--- config.mk ---
export PLATFORM = asap7
export DESIGN_NAME = cpu_sequencer_flat
export DESIGN_NICKNAME = d
export VERILOG_FILES = /design/src/rtl/cpu_sequencer_if.sv /design/src/rtl/cpu_sequencer.sv /design/src/flat_wrapper.sv
export SDC_FILE = /design/constraint.sdc
export NUM_CORES = 1
export LEC_CHECK = 0
export BUFFER_PORTS_ARGS = -buffer_cell BUFx2_ASAP7_75t_R
export CAP_MARGIN = 15
export CORE_MARGIN = 1.2
export CORE_UTILIZATION = 35
export CORNER = BC
export CTS_CLUSTER_DIAMETER = 30
export DETAILED_ROUTE_END_ITERATION = 16
export HOLD_SLACK_MARGIN = 12.0
export PLACE_DENSITY_LB_ADDON = 0.2
export SYNTH_ARGS = -nofsm -noshare
export SYNTH_HDL_FRONTEND = slang
export SYNTH_SLANG_ARGS = --single-unit
--- constraint.sdc ---
# times in ps, capacitances in fF
create_clock -name clock -period 350 [get_ports clock]
set_clock_uncertainty 20 [all_clocks]
set_input_delay 35 -clock clock [delete_from_list [all_inputs] [get_ports clock]]
set_output_delay 35 -clock clock [all_outputs]
set_load 1 [all_outputs]
--- src/rtl/cpu_sequencer_if.sv ---
// Purpose: Bundles the control/handshake signals between cpu_sequencer and
//          the CPU datapath / instruction and data memories.
// Ports (as signals):
//   start, instruction, branch_taken      : datapath/host -> sequencer
//   imem_req / imem_ready                 : fetch handshake
//   dmem_req / dmem_we / dmem_ready       : data access handshake
//   ir_we, pc_we, pc_sel, reg_we, wb_sel  : datapath strobes and selects
//   state_out, halted, error, err_code    : status
//   instret                               : retired-instruction count
// Modports: master = sequencer side, slave = datapath/memory side.
interface cpu_sequencer_if #(
  parameter int CNT_W = 32
);
  logic             start;
  logic [31:0]      instruction;
  logic             branch_taken;
  logic             imem_req;
  logic             imem_ready;
  logic             dmem_req;
  logic             dmem_we;
  logic             dmem_ready;
  logic             ir_we;
  logic             pc_we;
  logic [1:0]       pc_sel;
  logic             reg_we;
  logic [1:0]       wb_sel;
  logic [2:0]       state_out;
  logic             halted;
  logic             error;
  logic [1:0]       err_code;
  logic [CNT_W-1:0] instret;

  modport master (
    input  start, instruction, branch_taken, imem_ready, dmem_ready,
    output imem_req, dmem_req, dmem_we, ir_we, pc_we, pc_sel, reg_we,
           wb_sel, state_out, halted, error, err_code, instret
  );

  modport slave (
    output start, instruction, branch_taken, imem_ready, dmem_ready,
    input  imem_req, dmem_req, dmem_we, ir_we, pc_we, pc_sel, reg_we,
           wb_sel, state_out, halted, error, err_code, instret
  );
endinterface

--- src/rtl/cpu_sequencer.sv ---
// Purpose: Multi-cycle control FSM sequencing the CPU datapath through
//          fetch/decode/execute/memory/writeback with req/ready memory
//          handshakes, wait-limit timeout, sticky halt/error status and a
//          retired-instruction counter.
// Ports:
//   clock  : system clock
//   reset  : asynchronous, active-high reset
//   bus    : cpu_sequencer_if.master (handshakes, strobes, status)
//
// state   | meaning
// --------+---------------------------------------------------
// IDLE    | waiting for start
// FETCH   | imem_req high until imem_ready; ir_we on ready
// DECODE  | classify instruction; halt/illegal exit here
// EXECUTE | ALU/branch/jump commit, or hand off to MEM
// MEM     | dmem_req (dmem_we for sw) until dmem_ready
// WB      | load writeback and PC commit
// HALT    | sticky halt, no strobes
// ERROR   | sticky error, err_code held
module cpu_sequencer #(
  parameter int WAIT_LIMIT = 16,
  parameter int CNT_W      = 32
) (
  input logic             clock,
  input logic             reset,
  cpu_sequencer_if.master bus
);

  typedef enum logic [2:0] {
    S_IDLE    = 3'd0,
    S_FETCH   = 3'd1,
    S_DECODE  = 3'd2,
    S_EXECUTE = 3'd3,
    S_MEM     = 3'd4,
    S_WB      = 3'd5,
    S_HALT    = 3'd6,
    S_ERROR   = 3'd7
  } state_t;

  localparam int WW = $clog2(WAIT_LIMIT + 1);

  state_t           state_q, state_d;
  logic [WW-1:0]    wait_q, wait_d;
  logic [1:0]       err_q, err_d;
  logic [CNT_W-1:0] instret_q;

  logic             imem_req, dmem_req, dmem_we, ir_we, pc_we, reg_we_raw;
  logic [1:0]       pc_sel, wb_sel;
  logic             limit_hit;

  // Decode
  logic [6:0] opcode;
  logic [2:0] funct3;
  logic [6:0] funct7;
  logic       is_halt, is_alu, is_branch, is_jal, is_jalr, is_lw, is_sw, is_legal;

  assign opcode = bus.instruction[6:0];
  assign funct3 = bus.instruction[14:12];
  assign funct7 = bus.instruction[31:25];

  assign is_halt   = (bus.instruction == 32'hFFFF_FFFF);
  assign is_alu    = !is_halt &&
                     (((opcode == 7'b0110011) && (funct3 == 3'b000) &&
                       ((funct7 == 7'b0000000) || (funct7 == 7'b0100000))) ||
                      ((opcode == 7'b0010011) &&
                       ((funct3 == 3'b000) || (funct3 == 3'b001))));
  assign is_lw     = !is_halt && (opcode == 7'b0000011) && (funct3 == 3'b010);
  assign is_sw     = !is_halt && (opcode == 7'b0100011) && (funct3 == 3'b010);
  assign is_branch = !is_halt && (opcode == 7'b1100011) &&
                     ((funct3 == 3'b000) || (funct3 == 3'b001));
  assign is_jal    = !is_halt && (opcode == 7'b1101111);
  assign is_jalr   = !is_halt && (opcode == 7'b1100111) && (funct3 == 3'b000);
  assign is_legal  = is_alu || is_lw || is_sw || is_branch || is_jal || is_jalr;

  // Timeout fires on the WAIT_LIMIT-th unacknowledged cycle; a ready in that
  // same cycle is checked first so the access still completes.
  assign limit_hit = (wait_q == WW'(WAIT_LIMIT - 1));

  always_ff @(posedge clock or posedge reset) begin
    if (reset) begin
      state_q   <= S_IDLE;
      wait_q    <= '0;
      err_q     <= 2'd0;
      instret_q <= '0;
    end else begin
      state_q <= state_d;
      wait_q  <= wait_d;
      err_q   <= err_d;
      if (pc_we) instret_q <= instret_q + CNT_W'(1);
    end
  end

  always_comb begin
    state_d    = state_q;
    wait_d     = wait_q;
    err_d      = err_q;
    imem_req   = 1'b0;
    dmem_req   = 1'b0;
    dmem_we    = 1'b0;
    ir_we      = 1'b0;
    pc_we      = 1'b0;
    pc_sel     = 2'd0;
    reg_we_raw = 1'b0;
    wb_sel     = 2'd0;

    case (state_q)
      S_IDLE: begin
        if (bus.start) begin
          state_d = S_FETCH;
          wait_d  = '0;
        end
      end
      S_FETCH: begin
        imem_req = 1'b1;
        if (bus.imem_ready) begin
          ir_we   = 1'b1;
          state_d = S_DECODE;
        end else if (limit_hit) begin
          state_d = S_ERROR;
          err_d   = 2'd2;
        end else begin
          wait_d = wait_q + WW'(1);
        end
      end
      S_DECODE: begin
        if (is_halt) begin
          state_d = S_HALT;
        end else if (!is_legal) begin
          state_d = S_ERROR;
          err_d   = 2'd1;
        end else begin
          state_d = S_EXECUTE;
        end
      end
      S_EXECUTE: begin
        wait_d = '0;
        if (is_alu) begin
          reg_we_raw = 1'b1;
          pc_we      = 1'b1;
          state_d    = S_FETCH;
        end else if (is_branch) begin
          pc_we   = 1'b1;
          pc_sel  = bus.branch_taken ? 2'd1 : 2'd0;
          state_d = S_FETCH;
        end else if (is_jal || is_jalr) begin
          reg_we_raw = 1'b1;
          wb_sel     = 2'd2;
          pc_we      = 1'b1;
          pc_sel     = is_jal ? 2'd2 : 2'd3;
          state_d    = S_FETCH;
        end else if (is_lw || is_sw) begin
          state_d = S_MEM;
        end else begin
          // Unreachable via DECODE; trap rather than run on garbage.
          state_d = S_ERROR;
          err_d   = 2'd1;
        end
      end
      S_MEM: begin
        dmem_req = 1'b1;
        dmem_we  = is_sw;
        if (bus.dmem_ready) begin
          if (is_sw) begin
            pc_we   = 1'b1;
            wait_d  = '0;
            state_d = S_FETCH;
          end else begin
            state_d = S_WB;
          end
        end else if (limit_hit) begin
          state_d = S_ERROR;
          err_d   = 2'd3;
        end else begin
          wait_d = wait_q + WW'(1);
        end
      end
      S_WB: begin
        reg_we_raw = 1'b1;
        wb_sel     = 2'd1;
        pc_we      = 1'b1;
        wait_d     = '0;
        state_d    = S_FETCH;
      end
      S_HALT:  state_d = S_HALT;
      S_ERROR: state_d = S_ERROR;
      default: state_d = S_IDLE;
    endcase
  end

  assign bus.imem_req  = imem_req;
  assign bus.dmem_req  = dmem_req;
  assign bus.dmem_we   = dmem_we;
  assign bus.ir_we     = ir_we;
  assign bus.pc_we     = pc_we;
  assign bus.pc_sel    = pc_sel;
  // x0 is hardwired zero, so never strobe a write to it.
  assign bus.reg_we    = reg_we_raw && (bus.instruction[11:7] != 5'd0);
  assign bus.wb_sel    = wb_sel;
  assign bus.state_out = state_q;
  assign bus.halted    = (state_q == S_HALT);
  assign bus.error     = (state_q == S_ERROR);
  assign bus.err_code  = err_q;
  assign bus.instret   = instret_q;

endmodule

--- src/flat_wrapper.sv ---
// flat-port wrapper written by rule: the top's interface ports become plain ports
module cpu_sequencer_flat 
#(
  parameter int WAIT_LIMIT = 16,
  parameter int CNT_W      = 32
)
  (clock, reset, bus_start, bus_instruction, bus_branch_taken, bus_imem_ready, bus_dmem_ready, bus_imem_req, bus_dmem_req, bus_dmem_we, bus_ir_we, bus_pc_we, bus_pc_sel, bus_reg_we, bus_wb_sel, bus_state_out, bus_halted, bus_error, bus_err_code, bus_instret);
  cpu_sequencer_if #(.CNT_W(CNT_W)) bus_i ();
  input logic clock;
  input logic reset;
  input wire logic [$bits(bus_i.start)-1:0] bus_start;
  input wire logic [$bits(bus_i.instruction)-1:0] bus_instruction;
  input wire logic [$bits(bus_i.branch_taken)-1:0] bus_branch_taken;
  input wire logic [$bits(bus_i.imem_ready)-1:0] bus_imem_ready;
  input wire logic [$bits(bus_i.dmem_ready)-1:0] bus_dmem_ready;
  output wire logic [$bits(bus_i.imem_req)-1:0] bus_imem_req;
  output wire logic [$bits(bus_i.dmem_req)-1:0] bus_dmem_req;
  output wire logic [$bits(bus_i.dmem_we)-1:0] bus_dmem_we;
  output wire logic [$bits(bus_i.ir_we)-1:0] bus_ir_we;
  output wire logic [$bits(bus_i.pc_we)-1:0] bus_pc_we;
  output wire logic [$bits(bus_i.pc_sel)-1:0] bus_pc_sel;
  output wire logic [$bits(bus_i.reg_we)-1:0] bus_reg_we;
  output wire logic [$bits(bus_i.wb_sel)-1:0] bus_wb_sel;
  output wire logic [$bits(bus_i.state_out)-1:0] bus_state_out;
  output wire logic [$bits(bus_i.halted)-1:0] bus_halted;
  output wire logic [$bits(bus_i.error)-1:0] bus_error;
  output wire logic [$bits(bus_i.err_code)-1:0] bus_err_code;
  output wire logic [$bits(bus_i.instret)-1:0] bus_instret;
  assign bus_i.start = bus_start;
  assign bus_i.instruction = bus_instruction;
  assign bus_i.branch_taken = bus_branch_taken;
  assign bus_i.imem_ready = bus_imem_ready;
  assign bus_i.dmem_ready = bus_dmem_ready;
  assign bus_imem_req = bus_i.imem_req;
  assign bus_dmem_req = bus_i.dmem_req;
  assign bus_dmem_we = bus_i.dmem_we;
  assign bus_ir_we = bus_i.ir_we;
  assign bus_pc_we = bus_i.pc_we;
  assign bus_pc_sel = bus_i.pc_sel;
  assign bus_reg_we = bus_i.reg_we;
  assign bus_wb_sel = bus_i.wb_sel;
  assign bus_state_out = bus_i.state_out;
  assign bus_halted = bus_i.halted;
  assign bus_error = bus_i.error;
  assign bus_err_code = bus_i.err_code;
  assign bus_instret = bus_i.instret;
  cpu_sequencer #(.WAIT_LIMIT(WAIT_LIMIT), .CNT_W(CNT_W)) u_core (.clock(clock), .reset(reset), .bus(bus_i));
endmodule
==> results by stage, run 1 <==
Worst setup path:
- Traced cell by cell, the critical path runs through INVx2 -> AND3x1 -> OA31x2 -> OR2x2 -> BUFx2.
- The critical path data arrival time is 273 ps.
- In this run the critical register-to-register path is launched from u_core.bus.state_out[0].
- Counting cells, the worst reg-to-reg path comes to 5.
- The highest fanout seen on the critical path is 24.
- The required time of the worst setup path is a little under 300 ps.
- STA classifies the critical path endpoint as a primary output.
- The setup check on the worst reg-to-reg path leaves a slack of around 71 ps.
- For this run, the slowest stage of the critical path takes approximately 69 ps.
- The type of element launching the critical path is a flip-flop.
- The cell with the largest stage delay on the worst path is DFFASRHQNx1_ASAP7_75t_R.
- The worst register-to-register path ends at u_core.bus.instret[18].
- The worst setup path is of the flip-flop to primary output kind.
- The launching instance or port of the critical path is u_core.bus.state_out[0].

Route:
- Wire segments on M4 add up to approximately 93 um in the final route.
- The number of optimization iterations in the first detailed-route pass is 2.
- The DRC violations left is 0.
- The remaining antenna violation count after routing is 0.
- The detailed-route vias per instance is ~6.5.
- The post-detailed-route wirelength per cell is ~1.8 um.
- The sum of routed wire segments on M2 is ~400 um.
- The starting DRC count in detailed routing is 29.
- After detailed routing, the total wire length is ~1000 um.
- The detailed router used layers up to and including M5.
- The via count is around 3,600.
- After detailed routing, the M3 layer carries 449 um of wire.

Clock tree:
- Buffers inserted during clock tree synthesis total 5.
- CTS built an H-tree with a depth of 2.
- The clock drives 42 sinks.
- Post-CTS repair changed the size of 0 cells.
- The clock transition at the register clock pins on the worst setup and hold paths after CTS is roughly 17 ps.
- The worst-case clock buffer depth is 2.
- The buffer type at the clock tree root is BUFx4_ASAP7_75t_R.
- At the later pin of the worst-skew pair, clock insertion delay measures about 43 ps.
- The clock tree from TritonCTS is done.
- The number of buffers inserted to repair setup after CTS is 0.
- The number of buffers added to fix hold violations after cts is 5.

Placement:
- The worst setup slack after placement is approximately 70 ps.
- Detailed placement finished with a half-perimeter wire length of around 790 um.
- In this run the tool buffered the top-level ports with 86 buffer cells.
- At the end of routability-driven placement, the weighted congestion stood at approximately 0.54.

Power and ir drop:
- The combinational share of power is 0.517.
- The power density over the cells is between 15,000 and 20,000 nW/um^2.
- The power after layout is roughly 0.00085 W.
- Across the VDD grid, the largest voltage drop is approximately 3.4 mV.
- Of the total power, the clock network draws 0.120.
- The switching fraction of total power is 0.4065.
- The internal power of the cells totals between 0.0005 and 0.0006 W.
- Of the total power, registers draw 0.363.
- The power dissipated by switching net loads is roughly 0.00035 W.
- Summed over all cells, the static leakage comes to between 30 and 40 nW.

Yosys:
- The post-synthesis sequential area ratio is 0.3452.
- After synthesis, the mean cell area works out to 0.1345 sq um.
- Summing every instance area after synthesis gives 46.12 sq um.
- The distinct cell type count of the synthesized netlist is 35.
- The share of flip-flops with an asynchronous set or reset is 1.000.
- In the synthesized netlist the dominant register cell turns out to be DFFASRHQNx1_ASAP7_75t_R.
- The warning count from the yosys run is 1.
- The count of mapped cells out of synthesis is 343.
- In this run, synthesis produced a sequential element count of 42.

GRT:
- Entering global routing, the biggest net connects 25 pins.
- The wire length of the first global-routing pass is approximately 1600 um.
- The via count of the first global-routing pass is about 3,300.
- After global routing the overflow that remains totals 0.
- The global-route total usage across every layer is 0.06243.

Hold path:
- The type of the worst min-delay path is input pin to flip-flop.
- The end point of the worst hold path is u_core.bus.state_out[1].
- Counting instances, the worst hold path has a depth of 4.
- The startpoint identified for the worst hold timing path is bus_dmem_ready.

Finish:
- Summing all multi-input logic gate instances after layout gives 25.78 sq um.
- In the final layout, the share of cells above drive strength 1 is 0.4043.
- The top cell types in the final layout, fill and taps aside, are BUFx2_ASAP7_75t_R, INVx1_ASAP7_75t_R, DFFASRHQNx1_ASAP7_75t_R, TIEHIx1_ASAP7_75t_R, XNOR2x1_ASAP7_75t_R.
- Counting the fill cells in the layout gives around 700.
- In the final layout, flip-flops and latches occupy between 15 and 20 sq um.
- The most common cell after layout, fill and taps aside is BUFx2_ASAP7_75t_R.
- For this run, the share of the core covered by cells in the final layout is 0.4478.
- For this run, the post-layout net count is 507.
- The antenna diode count is 0.
- The relative area change from synthesis to final layout is 22.48%.

STA:
- For the final routed database, the setup TNS stands at 0 ps.
- The share of the clock period used by the worst path after layout is 0.9373.
- The slack of the critical path is ~22 ps.
- The final max-slew violation count came to 0.
- Setup violations remaining at the end of the flow were counted as 0.
- The actual slew at the worst max-slew pin is 122.1 ps.
- Setup repair after global routing left no endpoint under its margin.
- The worst-case headroom to the max-slew limit is 0.6183.
- The final hold slack is ~14 ps.
- For the finished layout, the period the worst path requires is around 330 ps.
- The number of failing hold endpoints at the final stage is 0.
- Static timing analysis puts the maximum clock frequency at 3048 MHz.

Floorplanning:
- The die span in y is 13.88 um.
- The horizontal extent of the die is ~14 um.
- For this design the top-level I/O count stands at slightly below 90.
- The region available for standard cell placement spans 126.1 sq um.
- In this run the core area contains 41 standard-cell rows.
- The floorplan step defined a die boundary enclosing 192.6 sq um.
- The initial standard-cell utilization of the core is 0.3656.

Flow run:
- The count of max-cap constraint violations is 0.

Outcome:
- The run finished with clean final reports.
[cell families (layout without fill, tap and decap cells)]
group                     Yosys count  count (layout)  synth area share
other                               1              42         0.0009485
buffers and inverters              81             167           0.09485
DFF                                42              42            0.3452
and+or+nand+nor                   112             112            0.2409
xor gates and xnor gates           32              32            0.1182
AOI/OAI and AO/OA                  75              75            0.1998
[layer usage]
| metal | vias to the layer above | global-route usage |
|---|---|---|
| M1 | 1359 | - |
| M2 | 1973 | 0.1415 |
| M3 | 193 | 0.1181 |
| M4 | 40 | 0.02655 |
| M5 | 0 | 0.02112 |
| M6 | 0 | 0 |
| M7 | - | 0 |
[cell usage after synthesis, drive strengths merged, types with 2 or more instances]
cell	count	area, sq um
INV	65	2.931
DFFASRHQN	42	15.92
XNOR2	32	5.453
OR3	21	1.837
OA211	20	2.333
OA21	20	2.041
AND4	18	1.881
BUF	16	1.443
NOR2	16	1.400
AND3	15	1.312
AND2	10	0.9331
AO21	10	0.8748
OA31	9	1.968
OAI21	8	0.9331
OR4	8	0.8311
OR2	7	0.6124
AND5	6	1.050
OR5	5	0.5832
NAND2	4	0.3499
AOI21	3	0.3499
AO221	2	0.2916
[power by group through the flow]
stage	logic (W)	registers [W]	clock network [W]
after CTS	0.000443	0.000309	0.000104
after global placement	0.000435	0.000313	0
after global routing	0.000464	0.000314	0.000109
final	0.000440	0.000308	0.000102
after floorplan	0.000345	0.000304	0
after detailed placement	0.000437	0.000314	0
[state kept, by name (all words and copies together) (netlist names)]
name                  count
u_core.bus.instret       32
u_core.bus.state_out      3
u_core.wait_q             5
u_core.bus.err_code       2
[critical path: cells and delay by family (launching register included)]
kind                   cells  cell delay, ps
AND/OR/NAND/NOR            2              64
buffers and inverters      2              40
flip-flops                 1              69
AO/OA/AOI/OAI              1              52
[metrics by stage]
step / std cells / instance area, sq um
final: 552 / 56.48
after global routing: 552 / 56.48
after CTS: 552 / 56.48
after detailed placement: 539 / 55.39
after global placement: 539 / 55.39
after floorplan: 384 / 47.91
[cell type report]
cell class,instances,area share
multi-input combinational,219,0.4564
sequential,42,0.2819
timing repair buffer,94,0.1221
inverter,65,0.05188
tap,82,0.04233
tie,42,0.03252
clock buffer,7,0.01162
clock inverter,1,0.001291
[worst max-delay path by stage]
| stage | slack [ps] | end | depth (start not counted) |
|---|---|---|---|
| 6_report | 22 | bus_pc_we | 5 |
| 2_1_floorplan | 105 | u_core.bus.instret[23] | 7 |
| 4_1_cts | 25 | bus_pc_we | 5 |
| 3_5_place_dp | 71 | bus_pc_we | 5 |
| 3_3_place_gp | 75 | bus_pc_we | 5 |
| 5_1_grt | 14 | bus_pc_we | 5 |
Power figures use the tool's default switching activity.
==> run 2, diff against run 1 <==
- BUFFER_PORTS_ARGS: -buffer_cell BUFx2_ASAP7_75t_R -> -buffer_cell BUFx4_ASAP7_75t_R
- CELL_PAD_IN_SITES_DETAIL_PLACEMENT: unset -> 0
- CELL_PAD_IN_SITES_GLOBAL_PLACEMENT: unset -> 1
==> run 2 against run 1 <==
Against the previous run:
- routed wire length grew 0.81%
- clock power grew 26%
- register-to-register slack gained 3 ps
- critical path depth is the same
- sequential power is essentially flat
- utilization grew 2.1 points
- sequential cell count is the same
- final cell count shrank 0.36%
- non-clock buffer count shrank 2
- first-iteration DRC count grew to 3.4 times the previous value
- critical path type unchanged
- largest cell class unchanged
- via count shrank 0.76%
- largest power group unchanged
- highest routed layer unchanged
- setup slack lost 3.6 ps
==> results by stage, run 2 (same netlist as run 1, synthesis figures left out) <==
Finish:
- The repair_antennas step left the layout with diodes totalling 0.
- The finished layout holds 550 standard cells, fillers aside.
- The top cell types in the final layout, fill and taps aside, are BUFx4_ASAP7_75t_R, INVx1_ASAP7_75t_R, DFFASRHQNx1_ASAP7_75t_R, TIEHIx1_ASAP7_75t_R, XNOR2x1_ASAP7_75t_R.
- Compared with the post-synthesis result, the final layout area differs by 28.17%.
- The share of layout cells above drive strength 1 is 0.4017.
- Leaving out fill and tap cells, the most frequent cell in the layout is BUFx4_ASAP7_75t_R.
- The post-route core utilization is 0.4686.
- The net count of the finished layout is about 500.
- After filler insertion, the fill cell instance count of the layout stands at approximately 670.
- The number of flip-flops under the largest register name is 32.

Floorplanning:
- The horizontal extent of the die is between 10 and 15 um.
- The die covers a little under 200 sq um.
- The initial standard-cell utilization of the core is 0.3656.
- The core region is about 130 sq um.
- The die span in y is roughly 14 um.
- The floorplan has 41 rows.
- During I/O placement, the number of pins put on the boundary was between 80 and 90.

Clock tree:
- The CTS sink count is 42.
- The H-tree depth is 2.
- The clock tree from TritonCTS is done.
- Counting the buffers created by CTS gives 5.
- No sink is reached through more buffers than the 2 on the longest clock path.
- The cell sitting at the root of the clock tree is a BUFx4_ASAP7_75t_R.
- Buffers added to address setup during post-CTS repair amount to 0.
- The clock latency at the later pin of the worst-skew pair is 43 ps.
- After clock tree synthesis, the clock-pin slew on the worst setup and hold paths is around 17 ps.

STA:
- The setup-violating endpoint count in the final report is 0.
- The number of failing hold endpoints at the final stage was 0.
- The final max-slew violation count is 0.
- The worst-case headroom to the max-slew limit is 0.6809.
- Static timing analysis puts the maximum clock frequency at just over 3000 MHz.
- Setup repair after global routing left no endpoint under its margin.
- Dividing the final minimum period by the clock period gives 0.9476.
- The routed design could run at a clock period as short as about 330 ps.
- After layout, the worst setup slack is about 18 ps.
- The actual slew at the worst max-slew pin is a little over 100 ps.
- After routing, the total negative slack on setup checks comes to 0 ps.

Power and ir drop:
- Across the VDD grid, the largest voltage drop is around 4.3 mV.
- The power density over the cells is 15,480 nW/um^2.
- In this run the static leakage power is between 30 and 40 nW.
- The power after layout is roughly 0.00092 W.

Route:
- The DRC violations left is 0.
- The starting DRC count in detailed routing is around 100.
- The detailed-route vias per instance is ~6.4.
- Across all layers, the routed design uses 3,538 vias.
- The sum of routed wire segments on M2 is between 400 and 500 um.
- The total routed wirelength is 992 um.
- The M3 wirelength from detailed routing is around 450 um.
- The post-detailed-route wirelength per cell is approximately 1.8 um.
- The total length of routed M4 wires is ~94 um.
- For this run, the detailed router's first-pass iteration total came to 4.
- Once detail routing completed, the nets flagged for antenna violations numbered 0.

Placement:
- At the placement stage, the worst setup path has a slack of roughly 67 ps.
- Routability-driven placement finished with a final weighted congestion of about 0.52.
- Summed over all nets, the half-perimeter wirelength after detailed placement is 776.9 um.
- After detailed placement, the design holds a cell count of roughly 540.
- Port buffering added 86 buffers.

Hold path:
- The path class of the tightest hold or removal check is input pin to flip-flop.

Flow run:
- Max-cap violations in this run came to 0.

Worst setup path:
- The highest fanout seen on the critical path is 24.
- At the worst endpoint, the required time is 295 ps.
- The type of element launching the critical path is a flip-flop.
- By startpoint and endpoint, the worst setup path is classified as flip-flop to primary output.
- The type of destination of the critical path is a primary output.
- The critical path data arrival time is between 200 and 300 ps.

GRT:
- The first global-routing pass estimated between 1500 and 2000 um of wire.
- The remaining global-route overflow is 0.
- The global-route total usage across every layer is 0.06340.
- The via count of the first global-routing pass came to 3,259.
- The pin count of the biggest net entering global routing is between 40 and 50.

Outcome:
- The flow ran to the end, and the final reports show no timing, DRC or antenna violations.
run 2: cell count changes in the layout (fill, tap and decap cells not counted), sizes merged:
cell / before / now
BUF: 101 / 100
INV: 66 / 65
run 2: report_power, final:
| group | leakage (nW) | internal (W) | total [W] | switching [W] |
|---|---|---|---|---|
| Combinational | 31.2 | 0.000262 | 0.000477 | 0.000215 |
| Clock | 0.805 | 0.0000699 | 0.000129 | 0.0000590 |
| Sequential | 5.13 | 0.000240 | 0.000309 | 0.0000695 |
run 2: cell type report:
| class | instances | area, sq um | share of cell area |
|---|---|---|---|
| clock buffers | 8 | 0.9914 | 0.01677 |
| flip-flops and latches | 42 | 15.92 | 0.2694 |
| well taps | 82 | 2.391 | 0.04045 |
| repair buffers | 92 | 9.258 | 0.1566 |
| multi-input cells | 219 | 25.78 | 0.4361 |
| inverters | 65 | 2.931 | 0.04958 |
| tie cells | 42 | 1.837 | 0.03108 |
run 2: metal layers:
layer,vias up,part of all wire,global-route usage
M1,1355,-,-
M2,1932,0.42,0.1491
M3,214,0.45,0.1151
M4,37,0.095,0.02655
M5,0,0.039,0.02218
M6,0,0,0
M7,-,0,0
run 2: final timing paths:
check                      slack, ps                    start  cells past startpoint                 endpoint
setup / recovery                  18  u_core.bus.state_out[0]                      5                bus_pc_we
hold / removal                    15           bus_dmem_ready                      4  u_core.bus.state_out[1]
setup reg to reg                  74  u_core.bus.state_out[0]                      5   u_core.bus.instret[18]
hold reg to reg                   20   u_core.bus.err_code[0]                      1   u_core.bus.err_code[0]
max in group asynchronous        268                    reset                      4    u_core.bus.instret[5]
min in group asynchronous         18                    reset                      4   u_core.bus.instret[31]
run 2: what timing repair did:
action                    in CTS  in global routing
resized for setup              0                  0
hold endpoints to repair      27                  0
hold buffers                   3                  0
run 2: critical path, cell delays in order, from the launching register on:
cell and delay (ps):
DFFASRHQNx1_ASAP7_75t_R 69, INVx2_ASAP7_75t_R 26, AND3x1_ASAP7_75t_R 39, OA31x2_ASAP7_75t_R 51, OR2x2_ASAP7_75t_R 26, BUFx4_ASAP7_75t_R 18
run 2: through the flow:
step	area [sq um]	hold slack, ps
2_1_floorplan	47.91	18.09
4_1_cts	59.11	13.64
3_5_place_dp	57.90	20.64
5_1_grt	59.11	14.30
3_3_place_gp	57.90	19.62
6_report	59.11	15.27
==> run 3, diff against run 2 <==
- clock period: 350 -> 290 ps (I/O delays scaled with it)
==> run 3 against run 2 <==
Against the previous run:
- via count grew 2.1%
- setup slack worse by 11 ps
- worst hold slack got worse by 1.6 ps
- clock power increased by 28%
- first-iteration DRC count grew 49%
- largest power group unchanged
==> results by stage, run 3 (same netlist as run 1, synthesis figures left out) <==
Outcome:
- The run finished with clean final reports.

Worst setup path:
- The startpoint identified for the worst register-to-register timing path is u_core.bus.instret[6].
- STA classifies the critical path endpoint as a primary output.
- The critical path in this run is classified as flip-flop to primary output.
- The type of element launching the critical path is a flip-flop.
- The highest fanout seen on the critical path is 12.
- The required time of the worst setup path is 241 ps.
- The critical path data arrival time is between 200 and 250 ps.
- In this run the worst setup path begins at u_core.bus.state_out[0].
- The depth of the worst register-to-register path is 6.

STA:
- The number of failing hold endpoints at the final stage is 0.
- In this run the tightest slew margin relative to its limit is 0.5409.
- In the final timing run, aggregate negative setup slack is 0 ps.
- The minimum period implied by the final worst setup slack is ~280 ps.
- Dividing the final minimum period by the clock period gives 0.9734.
- The final max-slew violation count is 0.
- Setup repair after global routing left no endpoint under its margin.
- The setup-violating endpoint count in the final report is 0.
- The actual slew at the worst max-slew pin is between 100 and 150 ps.
- Based on the critical path, the design can be clocked at up to around 3500 MHz.

Power and ir drop:
- The share of total power dissipated in combinational logic is 0.540.
- In this run the power density over the cells is about 19,000 nW/um^2.
- The switching fraction of total power is 0.3737.
- The cell-internal power is about 0.00072 W.
- Of the total power, registers draw 0.317.
- The leakage power figure is 38.27 nW.
- The clock power share is 0.143.
- Power comes to between 0.001 and 0.0015 W.
- The worst-case IR drop observed on VDD is 4.862 mV.
- The analysis attributes to net switching a power of 0.0004317 W.

Flow run:
- Max-cap violations in this run came to 0.

Route:
- The count of nets left with antenna violations once routing finished came out at 0.
- The DRC violations left is 0.
- The detailed router placed 3,611 vias in this run.
- The starting DRC count in detailed routing is 146.
- After detailed routing, the average wire length per cell comes to about 1.9 um.
- The detailed-route vias per instance is 6.448.
- For this run, the detailed router's first-pass iteration total came to 2.
- The total routed wirelength is around 1100 um.

Finish:
- The antenna diode count is 0.
- The most common cell after layout, fill and taps aside is BUFx4_ASAP7_75t_R.
- After the last flow step, the layout net total stands at 515.
- The design area is a little over 60 sq um.
- The library cells used most frequently in the layout, excluding fill and tap cells, are BUFx4_ASAP7_75t_R, INVx1_ASAP7_75t_R, DFFASRHQNx1_ASAP7_75t_R, TIEHIx1_ASAP7_75t_R, XNOR2x1_ASAP7_75t_R.
- Once layout is complete, the utilization of the core stands at 0.4787.
- The number of flip-flops under the largest register name is 32.
- From synthesis to final layout, the design area changed by 30.92%.
- The share of layout cells above drive strength 1 is 0.4184.

Clock tree:
- The cell sitting at the root of the clock tree is a BUFx4_ASAP7_75t_R.
- The clock tree from TritonCTS is done.
- The clock drives 42 sinks.
- The worst-case clock buffer depth is 2.
- Buffers inserted during clock tree synthesis total 5.
- The H-tree depth is 2.
- The clock latency at the later pin of the worst-skew pair is 44 ps.
- The clock transition at the register clock pins on the worst setup and hold paths after CTS is between 15 and 20 ps.

GRT:
- The routing usage on M2 is 0.1558.
- The remaining global-route overflow is 0.
- Entering global routing, the biggest net connects 25 pins.
- The first global-routing pass estimated around 1700 um of wire.
- After global routing, the most crowded layer is M2.
- The global-route total usage across every layer is 0.06656.
- For this run, global-route usage on M3 was measured as 0.1233.
- The global routing M4 resource utilization is 0.02839.
- The via count of the first global-routing pass is 3,358.

Floorplanning:
- For this configuration, the core starts out at a cell density of 0.3656.
- The region available for standard cell placement spans approximately 130 sq um.
- The count of boundary I/O pins is just under 90.
- The number of rows created at floorplan is 41.
- The die covers roughly 190 sq um.
- The floorplan step set the die width to about 14 um.
- The die span in y is ~14 um.

Placement:
- Detailed placement ended at an HPWL of 803.1 um.
- The number of buffers added on ports is 86.
- The last weighted congestion value of the routability-driven placer is 0.5165.
- Summing all placed instances gives a cell area of between 50 and 60 sq um.

Hold path:
- Counting instances, the worst hold path has a depth of 4.
- In this run the most critical hold path is launched from bus_imem_ready.
- The tightest min-delay check is of the input pin to flip-flop type.
==> run 3: final timing paths <==
check	to	slack, ps
worst max-delay path	bus_pc_we	8
worst min-delay path	u_core.bus.state_out[1]	14
worst max register to register	u_core.bus.instret[28]	25
worst min register to register	u_core.bus.err_code[0]	20
max in group asynchronous	u_core.bus.instret[31]	165
min in group asynchronous	u_core.bus.state_out[0]	18
==> run 3: what timing repair did <==
item                                    4_1_cts  5_1_grt
hold buffers                                  5        0
endpoints found under the setup margin        1        1
gates cloned                                  1        1
hold endpoints to repair                     25        0
gates resized for setup                       2        3
setup buffers                                 1        0
==> run 3: final cells by class <==
cell class              instances  area [sq um]
clock inverters                 1       0.07290
inverters                      65         2.931
tie cells                      42         1.837
clock buffers                   7        0.9769
well taps                      82         2.391
repair buffers                100         10.05
multi-input cells             221         26.20
flip-flops and latches         42         15.92
fillers                       691         65.76
==> run 3: per-layer routing <==
metal | vias up | wire length [um]
M1 | 1379 | -
M5 | 0 | 36
M7 | - | 0
M4 | 38 | 108
M2 | 1973 | 427
M6 | 0 | 0
M3 | 221 | 482
==> run 3: power by group through the flow <==
stage	logic [W]	clock network [W]	registers, W
3_3_place_gp	0.000599	0	0.000375
5_1_grt	0.000657	0.000173	0.000372
4_1_cts	0.000621	0.000168	0.000366
3_5_place_dp	0.000602	0	0.000376
2_1_floorplan	0.000417	0	0.000367
6_report	0.000624	0.000165	0.000366
==> run 3: metrics by stage <==
stage	hold slack, ps	worst slack, ps	cells
after floorplan	13.88	44.53	384
after global placement	19.43	23.66	544
after detailed placement	20.64	22.76	544
after CTS	12.80	0.9766	559
after global routing	12.85	1.512	560
final	13.64	7.725	560
==> run 3: worst max-delay path: stages, from the launching register on <==
cell and delay, ps:
DFFASRHQNx1_ASAP7_75t_R 50, BUFx6f_ASAP7_75t_R 19, AND4x1_ASAP7_75t_R 25, AND4x2_ASAP7_75t_R 32, OR2x6_ASAP7_75t_R 24, OR2x2_ASAP7_75t_R 18
BUFx4_ASAP7_75t_R 18
